## src/rtl/tff_counter.sv

```systemverilog
// rtl/tff_counter.sv - parametrised toggle/up/down counter register with load, clamp and wrap/saturate
module tff_counter #(
    parameter int WIDTH    = 8,
    parameter int MODULUS  = 2 ** WIDTH,
    parameter bit SATURATE = 1'b0
) (
    input  logic             clock,
    input  logic             reset,
    input  logic             en,
    input  logic [1:0]       mode,
    input  logic [WIDTH-1:0] t,
    input  logic             load,
    input  logic [WIDTH-1:0] load_value,
    output logic [WIDTH-1:0] q,
    output logic             tc,
    output logic             wrap
);

    localparam int EW = WIDTH + 1;
    localparam logic [EW-1:0]    MAX_EXT = EW'(MODULUS - 1);
    localparam logic [WIDTH-1:0] MAX_Q   = WIDTH'(MODULUS - 1);

    typedef enum logic [1:0] {
        MODE_HOLD   = 2'b00,
        MODE_TOGGLE = 2'b01,
        MODE_UP     = 2'b10,
        MODE_DOWN   = 2'b11
    } mode_t;

    mode_t            cur_mode;
    logic [EW-1:0]    q_ext;
    logic [EW-1:0]    toggle_ext;
    logic [EW-1:0]    load_ext;
    logic [EW-1:0]    up_ext;
    logic [EW-1:0]    down_ext;
    logic             at_max;
    logic             at_zero;
    logic [WIDTH-1:0] q_next;
    logic             wrap_next;

    assign cur_mode = mode_t'(mode);

    // Extra top bit keeps toggle/load results above the range visible for clamping.
    always_comb begin
        q_ext      = {1'b0, q};
        toggle_ext = {1'b0, q ^ t};
        load_ext   = {1'b0, load_value};
        up_ext     = q_ext + EW'(1);
        down_ext   = q_ext - EW'(1);
        at_max     = (q_ext == MAX_EXT);
        at_zero    = (q_ext == '0);
    end

    always_comb begin
        q_next    = q;
        wrap_next = 1'b0;
        if (load) begin
            q_next = (load_ext > MAX_EXT) ? MAX_Q : load_value;
        end else if (en) begin
            case (cur_mode)
                MODE_TOGGLE: begin
                    q_next = (toggle_ext > MAX_EXT) ? MAX_Q : WIDTH'(toggle_ext);
                end
                MODE_UP: begin
                    if (!at_max) begin
                        q_next = WIDTH'(up_ext);
                    end else if (!SATURATE) begin
                        q_next    = '0;
                        wrap_next = 1'b1;
                    end
                end
                MODE_DOWN: begin
                    if (!at_zero) begin
                        q_next = WIDTH'(down_ext);
                    end else if (!SATURATE) begin
                        q_next    = MAX_Q;
                        wrap_next = 1'b1;
                    end
                end
                default: begin
                end
            endcase
        end
    end

    // Terminal count predicts a wrap or saturation at the coming edge.
    assign tc = en && !load &&
                ((cur_mode == MODE_UP && at_max) || (cur_mode == MODE_DOWN && at_zero));

    always_ff @(posedge clock) begin
        if (reset) begin
            q    <= '0;
            wrap <= 1'b0;
        end else begin
            q    <= q_next;
            wrap <= wrap_next;
        end
    end

endmodule

```

## config.mk

```make
export PLATFORM = asap7
export DESIGN_NAME = tff_counter
export DESIGN_NICKNAME = d
export VERILOG_FILES = /design/src/rtl/tff_counter.sv
export SDC_FILE = /design/constraint.sdc
export NUM_CORES = 1
export LEC_CHECK = 0
export BUFFER_PORTS_ARGS = -buffer_cell BUFx4_ASAP7_75t_R
export CORE_ASPECT_RATIO = 0.5
export CORE_MARGIN = 2
export CORE_UTILIZATION = 40
export CORNER = BC
export DETAILED_ROUTE_END_ITERATION = 7
export PLACE_DENSITY = 0.63
export SLEW_MARGIN = 20
export SYNTH_ARGS = -nofsm -noshare
export SYNTH_HDL_FRONTEND = slang
export SYNTH_SLANG_ARGS = --single-unit
```

## constraint.sdc

```tcl
# times in ps, capacitances in fF
create_clock -name clock -period 250 [get_ports clock]
set_clock_uncertainty 10 [all_clocks]
set_input_delay 62.5 -clock clock [delete_from_list [all_inputs] [get_ports clock]]
set_output_delay 62.5 -clock clock [all_outputs]
set_load 10 [all_outputs]
```

## asap7_excerpts/config.mk

```make
# Some lines of asap7/config.mk
# The design's config.mk overrides what is set with ?=.
export DONT_USE_CELLS          = *x1p*_ASAP7* *xp*_ASAP7*
export DONT_USE_CELLS          += SDF* ICG*
export IO_PLACER_H             ?= M4
export IO_PLACER_V             ?= M5
export MIN_ROUTING_LAYER       ?= M2
export MIN_CLK_ROUTING_LAYER   ?= M4
export MAX_ROUTING_LAYER       ?= M7
```

## asap7_excerpts/tech.lef

```lef
# Some lines of asap7/lef/asap7_tech_1x_201209.lef
LAYER M2
  TYPE ROUTING ;
  DIRECTION HORIZONTAL ;
  WIDTH 0.018 ;
  PITCH 0.045 0.036 ;
END M2
LAYER M3
  TYPE ROUTING ;
  DIRECTION VERTICAL ;
  PITCH 0.036 ;
  WIDTH 0.018 ;
END M3
LAYER M4
  TYPE ROUTING ;
  DIRECTION HORIZONTAL ;
  PITCH 0.048 ;
  WIDTH 0.024 ;
END M4
LAYER M5
  TYPE ROUTING ;
  DIRECTION VERTICAL ;
  PITCH 0.048 ;
  WIDTH 0.024 ;
END M5
LAYER M6
  TYPE ROUTING ;
  DIRECTION HORIZONTAL ;
  PITCH 0.064 ;
  WIDTH 0.032 ;
END M6
LAYER M7
  TYPE ROUTING ;
  DIRECTION VERTICAL ;
  PITCH 0.064 ;
  WIDTH 0.032 ;
  TYPE ROUTING ;
  DIRECTION VERTICAL ;
END M7
# Some lines of asap7/lef/asap7sc7p5t_28_R_1x_220121a.lef
SITE asap7sc7p5t
  CLASS CORE ;
  SIZE 0.054 BY 0.270 ;
END asap7sc7p5t
```

## asap7_excerpts/setRC.tcl

```tcl
# Some lines of asap7/setRC.tcl
# kohm/um and fF/um, for estimates until the routed wires are extracted.
set_layer_rc -layer M2 -resistance 4.62311E-02 -capacitance 1.84542E-01
set_layer_rc -layer M3 -resistance 3.63251E-02 -capacitance 1.53955E-01
set_layer_rc -layer M4 -resistance 2.03083E-02 -capacitance 1.89434E-01
set_layer_rc -layer M5 -resistance 1.93005E-02 -capacitance 1.71593E-01
set_layer_rc -layer M6 -resistance 1.18619E-02 -capacitance 1.76146E-01
set_layer_rc -layer M7 -resistance 1.25311E-02 -capacitance 1.47030E-01
set_wire_rc -signal -resistance 3.23151E-02 -capacitance 1.73323E-01
set_wire_rc -clock -resistance 5.13971E-02 -capacitance 1.44549E-01
```

## asap7_excerpts/cells.lib

```liberty
/* Parts of the Liberty data used for synthesis and timing (excerpt, values as in the source). It
   holds, for a selection of cell families, the type with the most total area after synthesis of the
   first run. It also covers part of the worst setup path after synthesis of the first run. Delay
   tables are given for some arcs of that path, cut to the rows and columns near its slews and
   loads. The other tables are samples, cut to their first index points. All files have the units
   and conditions of the first. Everything else is left out. */
/* asap7/lib/NLDM/asap7sc7p5t_INVBUF_RVT_FF_nldm_220122.lib.gz */
library (asap7sc7p5t_INVBUF_RVT_FF_nldm_211120) {
  delay_model : table_lookup;
  capacitive_load_unit (1,ff);
  leakage_power_unit : "1pW";
  time_unit : "1ps";
  voltage_unit : "1V";
  input_threshold_pct_fall : 50;
  input_threshold_pct_rise : 50;
  nom_temperature : 0;
  nom_voltage : 0.77;
  output_threshold_pct_fall : 50;
  output_threshold_pct_rise : 50;
  slew_lower_threshold_pct_fall : 10;
  slew_lower_threshold_pct_rise : 10;
  slew_upper_threshold_pct_fall : 90;
  slew_upper_threshold_pct_rise : 90;
  operating_conditions (PVT_0P77V_0C) {
    process : 1;
    temperature : 0;
    voltage : 0.77;
  }
  lu_table_template (delay_template_7x7_x1) {
    variable_1 : input_net_transition;
    variable_2 : total_output_net_capacitance;
  }
  cell (BUFx6f_ASAP7_75t_R) {
    area : 0.1458;
    pin (Y) {
      direction : output;
      function : "A";
      timing () {
        related_pin : "A";
        timing_sense : positive_unate;
        timing_type : combinational;
        cell_rise (delay_template_7x7_x1) {
          index_1 ("10, 20, 40");
          index_2 ("2.88, 5.76, 11.52, 23.04");
          values ( \
            "12.7552, 14.4453, 17.3573, 22.7503", \
            "15.2904, 17.0001, 19.9247, 25.3504", \
            "18.7636, 20.5212, 23.5191, 28.9429" \
          );
        }
        cell_fall (delay_template_7x7_x1) {
          index_1 ("10, 20");
          index_2 ("5.76, 11.52");
          values ( \
            "14.9841, 17.745", \
            "18.0847, 20.795" \
          );
        }
      }
    }
    pin (A) {
      direction : input;
      capacitance : 1.33316;
    }
  }
}
/* asap7/lib/NLDM/asap7sc7p5t_OA_RVT_FF_nldm_211120.lib.gz */
library (asap7sc7p5t_OA_RVT_FF_nldm_211120) {
  lu_table_template (delay_template_7x7_x1) {
    variable_1 : input_net_transition;
    variable_2 : total_output_net_capacitance;
  }
  cell (OA211x2_ASAP7_75t_R) {
    area : 0.11664;
    pin (Y) {
      direction : output;
      function : "(A1 * B * C) + (A2 * B * C)";
      timing () {
        related_pin : "A2";
        timing_sense : positive_unate;
        timing_type : combinational;
        cell_rise (delay_template_7x7_x1) {
          index_1 ("5, 10");
          index_2 ("1.44, 2.88, 5.76");
          values ( \
            "18.9111, 21.8162, 26.5838", \
            "20.1129, 22.9737, 27.7527" \
          );
        }
      }
    }
    pin (A1) {
      direction : input;
      capacitance : 0.541166;
    }
    pin (A2) {
      direction : input;
      capacitance : 0.570419;
    }
    pin (B) {
      direction : input;
      capacitance : 0.437017;
    }
    pin (C) {
      direction : input;
      capacitance : 0.447261;
    }
  }
  cell (OA21x2_ASAP7_75t_R) {
    area : 0.10206;
    leakage_power () {
      value : 118.393;
    }
    pin (Y) {
      direction : output;
      function : "(A1 * B) + (A2 * B)";
    }
    pin (A1) {
      direction : input;
      capacitance : 0.618357;
    }
    pin (A2) {
      direction : input;
      capacitance : 0.64849;
    }
    pin (B) {
      direction : input;
      capacitance : 0.636321;
    }
  }
}
/* asap7/lib/NLDM/asap7sc7p5t_SIMPLE_RVT_FF_nldm_211120.lib.gz */
library (asap7sc7p5t_SIMPLE_RVT_FF_nldm_250407) {
  lu_table_template (delay_template_7x7) {
    variable_1 : input_net_transition;
    variable_2 : total_output_net_capacitance;
  }
  power_lut_template (power_template_7x7) {
    variable_1 : input_transition_time;
    variable_2 : total_output_net_capacitance;
  }
  cell (NOR2x1_ASAP7_75t_R) {
    area : 0.08748;
    pin (Y) {
      direction : output;
      function : "(!A * !B)";
      timing () {
        related_pin : "A";
        timing_sense : negative_unate;
        timing_type : combinational;
        cell_rise (delay_template_7x7) {
          index_1 ("5, 10, 20, 40");
          index_2 ("0.72, 1.44");
          values ( \
            "6.86443, 8.7756", \
            "8.09743, 10.0696", \
            "9.68593, 12.0373", \
            "11.8207, 14.7139" \
          );
        }
      }
    }
    pin (A) {
      direction : input;
      capacitance : 1.08944;
    }
    pin (B) {
      direction : input;
      capacitance : 1.10419;
    }
  }
  cell (OR3x1_ASAP7_75t_R) {
    area : 0.08748;
    pin (Y) {
      direction : output;
      function : "(A) + (B) + (C)";
      timing () {
        related_pin : "C";
        timing_sense : positive_unate;
        timing_type : combinational;
        cell_fall (delay_template_7x7) {
          index_1 ("10, 20, 40");
          index_2 ("0.72, 1.44, 2.88");
          values ( \
            "20.6325, 23.1986, 27.4568", \
            "22.3352, 24.8895, 29.1497", \
            "24.8863, 27.5249, 31.9081" \
          );
        }
      }
    }
    pin (A) {
      direction : input;
      capacitance : 0.653695;
    }
    pin (B) {
      direction : input;
      capacitance : 0.613187;
    }
    pin (C) {
      direction : input;
      capacitance : 0.646268;
    }
  }
  cell (OR5x1_ASAP7_75t_R) {
    area : 0.11664;
    pin (Y) {
      direction : output;
      function : "(A) + (B) + (C) + (D) + (E)";
      timing () {
        related_pin : "D";
        timing_sense : positive_unate;
        timing_type : combinational;
        cell_fall (delay_template_7x7) {
          index_1 ("5, 10");
          index_2 ("2.88, 5.76");
          values ( \
            "39.3472, 47.8413", \
            "40.2692, 48.7728" \
          );
        }
      }
    }
    pin (A) {
      direction : input;
      capacitance : 0.56734;
    }
    pin (B) {
      direction : input;
      capacitance : 0.522478;
    }
    pin (C) {
      direction : input;
      capacitance : 0.520474;
    }
    pin (D) {
      direction : input;
      capacitance : 0.52088;
    }
    pin (E) {
      direction : input;
      capacitance : 0.561649;
    }
  }
  cell (XNOR2x2_ASAP7_75t_R) {
    area : 0.16038;
    cell_leakage_power : 154.365;
    leakage_power () {
      value : 154.365;
    }
    pin (Y) {
      direction : output;
      function : "(A * B) + (!A * !B)";
      internal_power () {
        related_pin : "B";
        rise_power (power_template_7x7) {
          index_1 ("5, 10, 20");
          index_2 ("1.44, 2.88");
          values ( \
            "1.28126, 1.30148", \
            "1.26902, 1.28803", \
            "1.2616, 1.28099" \
          );
        }
      }
    }
    pin (A) {
      direction : input;
      capacitance : 1.08224;
    }
    pin (B) {
      direction : input;
      capacitance : 1.01434;
    }
  }
}
/* asap7/lib/NLDM/asap7sc7p5t_SEQ_RVT_FF_nldm_220123.lib */
library (asap7sc7p5t_SEQ_RVT_FF_nldm_220123) {
  lu_table_template (delay_template_7x7) {
    variable_1 : input_net_transition;
    variable_2 : total_output_net_capacitance;
  }
  power_lut_template (passive_power_template_7x1) {
    variable_1 : input_transition_time;
  }
  cell (DFFHQNx1_ASAP7_75t_R) {
    area : 0.2916;
    leakage_power () {
      value : 150.698;
    }
    pin (QN) {
      direction : output;
      function : "IQN";
      timing () {
        related_pin : "CLK";
        timing_sense : non_unate;
        timing_type : rising_edge;
        cell_fall (delay_template_7x7) {
          index_1 ("5, 10, 20");
          index_2 ("0.72, 1.44, 2.88");
          values ( \
            "32.221, 35.789, 41.5655", \
            "33.746, 37.3171, 43.095", \
            "36.461, 40.0331, 45.8049" \
          );
        }
      }
    }
    pin (CLK) {
      direction : input;
      capacitance : 0.52201;
      internal_power () {
        when : "(!D * !QN)";
        fall_power (passive_power_template_7x1) {
          index_1 ("5, 10");
          values ( \
            "0.729938, 0.724046" \
          );
        }
      }
    }
    pin (D) {
      direction : input;
      capacitance : 0.62135;
    }
    ff (IQN,IQNN) {
      clocked_on : "CLK";
      next_state : "!D";
    }
  }
}
```

---- The excerpt's cells in the synthesized netlist of the first run ----
cells by type
  cell              count  area of all instances (µm²)
  DFFHQNx1          9      2.624
  XNOR2x2           11     1.764
  OA21x2            9      0.919
  OA211x2           7      0.816
  NOR2x1            6      0.525
  OR3x1             5      0.437
  BUFx6f            2      0.292
  OR5x1             2      0.233
  other types (19)  66     6.153
  total             117    13.764

---- Worst setup path after synthesis of the first run, arc by arc ----
Ideal clock, no wire load.
start of the path
  path type ............................... register to output
  launch clock arrival .................... 0.0 ps
arc by arc
  cell      timing arc  edge in and out  input transition (ps)  fanout  load (fF)  arc delay (ps)  arrival at the output (ps)
  DFFHQNx1  CLK->QN     rise->fall       0.0                    1       1.33       33.7            33.7
  BUFx6f    A->Y        fall->fall       16.7                   8       6.59       17.4            51.2
  OR5x1     D->Y        fall->fall       9.2                    4       3.45       41.8            93.0
  OR3x1     C->Y        fall->fall       25.4                   2       2.79       29.6            122.6
  NOR2x1    A->Y        fall->rise       18.9                   1       0.57       9.0             131.6
  OA211x2   A2->Y       rise->rise       9.0                    1       1.33       19.7            151.3
  BUFx6f    A->Y        rise->rise       10.3                   2       10.65      17.0            168.3
end of the path
  arrival ................................. 168.3 ps
  required time ........................... 177.5 ps
  path slack .............................. 9.2 ps

==> metrics.cfg, run 1 <==
[finish]
fin_nets = 185
drive_above_1_share_pct = 55.6
area_growth_pct = 37.2
insertedDiodeCount = 0
multiInputGateArea_um2 = 9.58
seq_area_um2 = 2.62
nFillCells = 178

[timing]
final-hold-violation-count = 0
tns_ps = -13.1
grt_setup_unrepaired = true
worstMarginPinSlew_ps = 51.7
slew_headroom_pct = 83.8
setup_viol = 1
layout_worst_path_cycle_share_pct = 105
final.min_clock_period_ps = 263
worst_slack_ps = -13.1
max_freq_ghz = 3.80
drv_slew = 0
hold_slack_ps = 36.5

[grt]
grt_pass1_wl_um = 572
grt_max_degree = 13
track_usage_pct = 4.43
grt_overflow = 0
grt_pass1_vias = 1169

[run]
drv_cap = 0

[drt]
drc_errors = 0
drtIter0Drc = 41
wl_m2_um = 142
wl_m4_um = 40
vias = 1271
wl_per_cell_um = 1.92
routed_wl_um = 364
m3_wirelength_um = 152
ant_nets = 0
dr.pass1.iters = 4
drt-vias-per-instance = 6.69

[logic_synthesis]
syn_nets = 139
yosysWarnings = 1
synth_seq_cells = 9
synthCells = 117
synthDistinctLibCells = 27
syn_area_per_cell_um2 = 0.118
ys_seq_area_share_pct = 19.1
syn_area_um2 = 13.8

[floorplanning]
pin_count = 32
rows = 14
die_area_um2 = 100
start_util_pct = 44.4
dieWidth_um = 12.3
coreArea_um2 = 31.0
die_h_um = 8.15

[setup_path]
endpoint_kind = primary output
cp-startpoint = q[2]
r2r_start = q[2]
required_ps = 178
critPathMaxFanout = 4
start_kind = flip-flop
crit_arrival_ps = 191
worstSetupPathType = reg -> out

[cts]
cts.path.max_buffers = 2
cts_tree = built
cts_inserted_buffers = 3
clockRootBuffer = BUFx2
clkTransAtPathRegs_ps = 14
clk_latency_ps = 29
numClockSinks = 9
h-tree-depth = 1

[power_and_ir_drop]
powerDensity_mw_per_mm2 = 12700
leakagePower_nw = 12.6
ir_drop_v = 0.00209

[status]
violations = setup timing
status = finished, violations left

[place]
gp_congestion = 0.553
hpwlAfterDp_um = 296
port_buffers = 31

[worst_hold_path]
worstHoldStart = reset
hp-class = in -> reg

-- through the flow --
| stage | instances | cell area (um2) | worst slack (ps) | power [mW] | utilization, % |
|---|---|---|---|---|---|
| 6_report | 190 | 18.9 | -13.1 | 0.239 | 60.9 |
| 5_1_grt | 190 | 18.9 | -16.2 | 0.246 | 60.9 |
| 4_1_cts | 189 | 18.8 | -13.2 | 0.239 | 60.6 |
| 3_5_place_dp | 180 | 18.0 | 5.38 | 0.193 | 58.1 |
| 3_3_place_gp | 180 | 18.0 | 7.24 | 0.193 | 58.1 |
| 2_1_floorplan | 117 | 13.8 | 9.22 | 0.162 | - |
-- flip-flops by register name (all words and copies together), names as in the netlist --
name  count
q         8
wrap      1
-- layer usage --
layer | share of wire, % | GRT usage, % | vias to the layer above
M1 | - | - | 502
M2 | 39 | 10.0 | 650
M3 | 42 | 7.66 | 95
M4 | 11 | 1.83 | 24
M5 | 8.0 | 2.19 | 0
M6 | 0 | 0 | 0
M7 | 0 | 0 | -
-- cell type report --
cell class	instances	share of cell area [%]
multi-input combinational	84	50.7
timing repair buffer	51	26.3
sequential	9	13.9
tap	28	4.32
inverter	14	3.24
clock buffer	4	1.54
-- worst max-delay path, cell delays in order (launching register included) --
cell      delay (ps)
DFFHQNx1          46
AND5x2            32
AND3x1            22
AND4x1            22
OA211x2           21
BUFx6f            17
-- cells by family (layout without fill, tap and decap cells) --
logic type                after synthesis  after routing  synth area share, %
DFF                                     9              9                 19.1
AOI/OAI and AO/OA                      38             38                 31.0
and+or+nand+nor                        34             34                 24.5
buffers and inverters                  24             69                 11.3
xor gates and xnor gates               12             12                 14.1
-- power by group --
group | internal [mW] | switching [mW] | leakage (nW) | total [mW]
clock network | 0.0212 | 0.0200 | 0.174 | 0.0412
logic | 0.0722 | 0.0588 | 11.0 | 0.131
registers | 0.0609 | 0.00623 | 1.45 | 0.0672
-- path summary, 6_finish.rpt --
kind / cells past startpoint / slack [ps] / to
worst max register to register: 6 / 60 / q[7]
worst min-delay path: 2 / 37 / q[0]
worst min register to register: 3 / 63 / q[6]
worst max-delay path: 5 / -13 / tc
-- Yosys cell counts --
| cell type | n | share of area, % |
|---|---|---|
| AO32x1 | 2 | 1.7 |
| OAI21x1 | 3 | 2.5 |
| NOR2x1 | 6 | 3.8 |
| BUFx4f | 1 | 0.85 |
| NOR3x1 | 1 | 1.2 |
| AOI21x1 | 1 | 0.85 |
| OR5x1 | 2 | 1.7 |
| AND3x2 | 1 | 0.74 |
| XNOR2x1 | 1 | 1.3 |
| OR2x2 | 1 | 0.64 |
| AND2x2 | 4 | 2.5 |
| NAND2x1 | 4 | 2.5 |
| AO21x1 | 10 | 6.4 |
| XNOR2x2 | 11 | 13 |
| BUFx3 | 2 | 1.3 |
| AO221x1 | 5 | 5.3 |
| AO31x2 | 1 | 1.7 |
| OA211x2 | 7 | 5.9 |
| AND5x2 | 1 | 2.1 |
| DFFHQNx1 | 9 | 19 |
| INVx1 | 14 | 4.4 |
| OR3x1 | 5 | 3.2 |
| AND3x1 | 6 | 3.8 |
| OA21x2 | 9 | 6.7 |
| BUFx2 | 5 | 2.6 |
| BUFx6f | 2 | 2.1 |
| AND4x1 | 3 | 2.2 |
-- what timing repair did --
| item | in CTS | in global routing |
|---|---|---|
| gates resized for setup | 2 | 0 |
| endpoints found under the hold margin | 0 | 0 |
| setup endpoints to repair | 1 | 1 |
| hold buffers | 0 | 0 |
| pin swaps | 3 | 1 |
| cloned | 0 | 0 |
| setup buffers | 5 | 1 |
-- layout by cell type (no fill, tap or decap) --
master and instances:
INVx1 14, BUFx6f 1, AO21x1 10, AND2x2 4
XNOR2x2 11, AOI21x1 1, AND3x1 6, NAND2x1 4
AND5x2 1, AO31x2 1, OR5x1 2, OA21x2 9
OAI21x1 3, NOR2x1 6, NOR3x1 1, AND3x2 1
XNOR2x1 1, AO32x1 2, BUFx2 4, DFFHQNx1 9
OA211x2 7, OR3x1 5, AND4x1 3, AO221x1 5
BUFx3 20, BUFx4 30, OR2x2 1
(Power assumes the default switching activity.)
==> run 2, diff against run 1 <==
--- a/config.mk
+++ b/config.mk
@@ -11,7 +11,8 @@
 export CORE_UTILIZATION = 40
 export CORNER = BC
 export DETAILED_ROUTE_END_ITERATION = 7
-export PLACE_DENSITY = 0.63
+export PLACE_DENSITY = 0.65
+export RECOVER_POWER = 25
 export SLEW_MARGIN = 20
 export SYNTH_ARGS = -nofsm -noshare
 export SYNTH_HDL_FRONTEND = slang
==> run 2 against run 1 <==
Effect of this change:
- the flow still finishes with violations (setup timing)
- largest cell class unchanged
- global-route usage is 0.11 points higher
- sequential power is 1% lower
- cell count is 1.6% lower
- first-iteration DRC count is 20% lower
- non-clock buffer count is 3 lower
- worst setup slack better by 0.48 ps
- clock power hardly changed
- via count is 2.4% higher
- routed wire length is 2.5% higher
==> metrics.cfg, run 2 (same netlist as run 1, synthesis figures left out) <==
[setup_path]
cp_slowest_cell = DFFHQNx1
endpoint_kind = primary output
critPathMaxFanout = 4
worst-path-buf-inv = 1
crit_family = simple AND/OR/NAND/NOR gates
crit_arrival_ps = 190
path_cells = AND5x2 -> AND3x1 -> AND4x1 -> OA211x2 -> BUFx6f
worstSetupPathType = reg -> out
required_ps = 178
cpPeakStageDelay_ps = 46
start_kind = flip-flop
rrSetupSlack_ps = 53

[power_and_ir_drop]
ir_drop_v = 0.00295
intPower_mw = 0.151
pwr-share-comb_pct = 54.4
powerDensity_mw_per_mm2 = 12700
p_switching_mw = 0.0845
pwr-share-seq_pct = 28.2
p_clk_share_pct = 17.4
leakagePower_nw = 12.1
switching_share_pct = 35.9

[drt]
drt-vias-per-instance = 6.96
wl_per_cell_um = 1.99
ant_nets = 0
vias = 1302
drc_errors = 0
wl_m4_um = 34
wl_m2_um = 151
routed_wl_um = 373
dr.pass1.iters = 3
drtIter0Drc = 33
m3_wirelength_um = 163

[finish]
area_growth_pct = 34.7
mostFrequentLayoutCells = BUFx4 (29), INVx1 (14), BUFx3 (14)
drive_above_1_share_pct = 54.7
largest_register_ffs = 8
fin_area_um2 = 18.5
insertedDiodeCount = 0
reg_top3 = q: 8 flops, wrap: 1 flops
final_cells = 187
mostFrequentLayoutCell = BUFx4
regMostFlops = q
final_util_pct = 59.8
fin_nets = 182

[cts]
cts.path.max_buffers = 2
clk_latency_ps = 29
cts_tree = built
hold_buffers = 0
cts_inserted_buffers = 3
h-tree-depth = 1
numClockSinks = 9
clockRootBuffer = BUFx2
clkTransAtPathRegs_ps = 13

[floorplanning]
die_h_um = 8.15
coreArea_um2 = 31.0
dieWidth_um = 12.3
pin_count = 32
start_util_pct = 44.4
rows = 14
die_area_um2 = 100

[timing]
worstMarginPinSlew_ps = 56.0
grt_setup_unrepaired = true
slew_headroom_pct = 82.5
drv_slew = 0
tns_ps = -12.7
final-hold-violation-count = 0
setup_viol = 1
layout_worst_path_cycle_share_pct = 105
final.min_clock_period_ps = 263
worst_slack_ps = -12.7
max_freq_ghz = 3.81

[status]
status = finished, violations left
violations = setup timing

[place]
hpwlAfterDp_um = 297
gp_congestion = 0.566
port_buffers = 31
place_area_um2 = 18.0
pre_cts_ws_ps = 11.4
placedCellCount = 180

[worst_hold_path]
hp-class = in -> reg

[grt]
track_usage_pct = 4.54
grt_overflow = 0
grt_pass1_wl_um = 588
grt_max_degree = 13
grt_pass1_vias = 1205

[run]
drv_cap = 0

[run 2: changes by cell type in the layout (fill, tap and decap cells not counted), sizes merged]
cell	before	now
BUF	55	52
[run 2: worst paths after layout]
path                             from  depth (start not counted)   end
worst max-delay path             q[1]                          5    tc
worst min-delay path            reset                          2  q[0]
worst max register to register   q[0]                          7  q[2]
worst min register to register   q[6]                          3  q[6]
[run 2: per-layer routing]
metal  track usage, %  part of all wire (%)
M2               10.3                    40
M4               1.79                   9.1
M7                  0                     0
M3               8.00                    44
M6                  0                     0
M5               2.15                   6.7
[run 2: repair_timing]
| action | CTS | global route |
|---|---|---|
| endpoints found under the setup margin | 1 | 1 |
| resized for setup | 2 | 0 |
| cloned | 0 | 0 |
| pin swaps | 3 | 2 |
| setup buffers | 2 | 1 |
[run 2: worst reg2reg max path: stages, from the launching register on]
cell and delay, ps:
DFFHQNx1 42, BUFx3 18, BUFx3 17, OR3x1 20
OA211x2 27, OR3x1 21, AO21x1 15, OA211x2 25
[run 2: power by group through the flow]
stage / logic, mW / clock network (mW) / registers (mW)
6_report: 0.128 / 0.0411 / 0.0665
3_3_place_gp: 0.125 / 0 / 0.0681
3_5_place_dp: 0.125 / 0 / 0.0682
2_1_floorplan: 0.0951 / 0 / 0.0664
4_1_cts: 0.128 / 0.0413 / 0.0664
5_1_grt: 0.132 / 0.0437 / 0.0668
[run 2: layout make-up]
cell class | count | area (um2)
clock buffers | 4 | 0.292
fillers | 182 | 12.5
inverters | 14 | 0.612
multi-input cells | 84 | 9.58
flip-flops and latches | 9 | 2.62
well taps | 28 | 0.816
repair buffers | 48 | 4.62
[run 2: stage by stage]
| stage | hold WS, ps | power (mW) |
|---|---|---|
| 2_1_floorplan | 48.8 | 0.162 |
| 3_3_place_gp | 62.4 | 0.193 |
| 3_5_place_dp | 62.0 | 0.193 |
| 4_1_cts | 37.0 | 0.236 |
| 5_1_grt | 36.7 | 0.242 |
| 6_report | 37.7 | 0.236 |
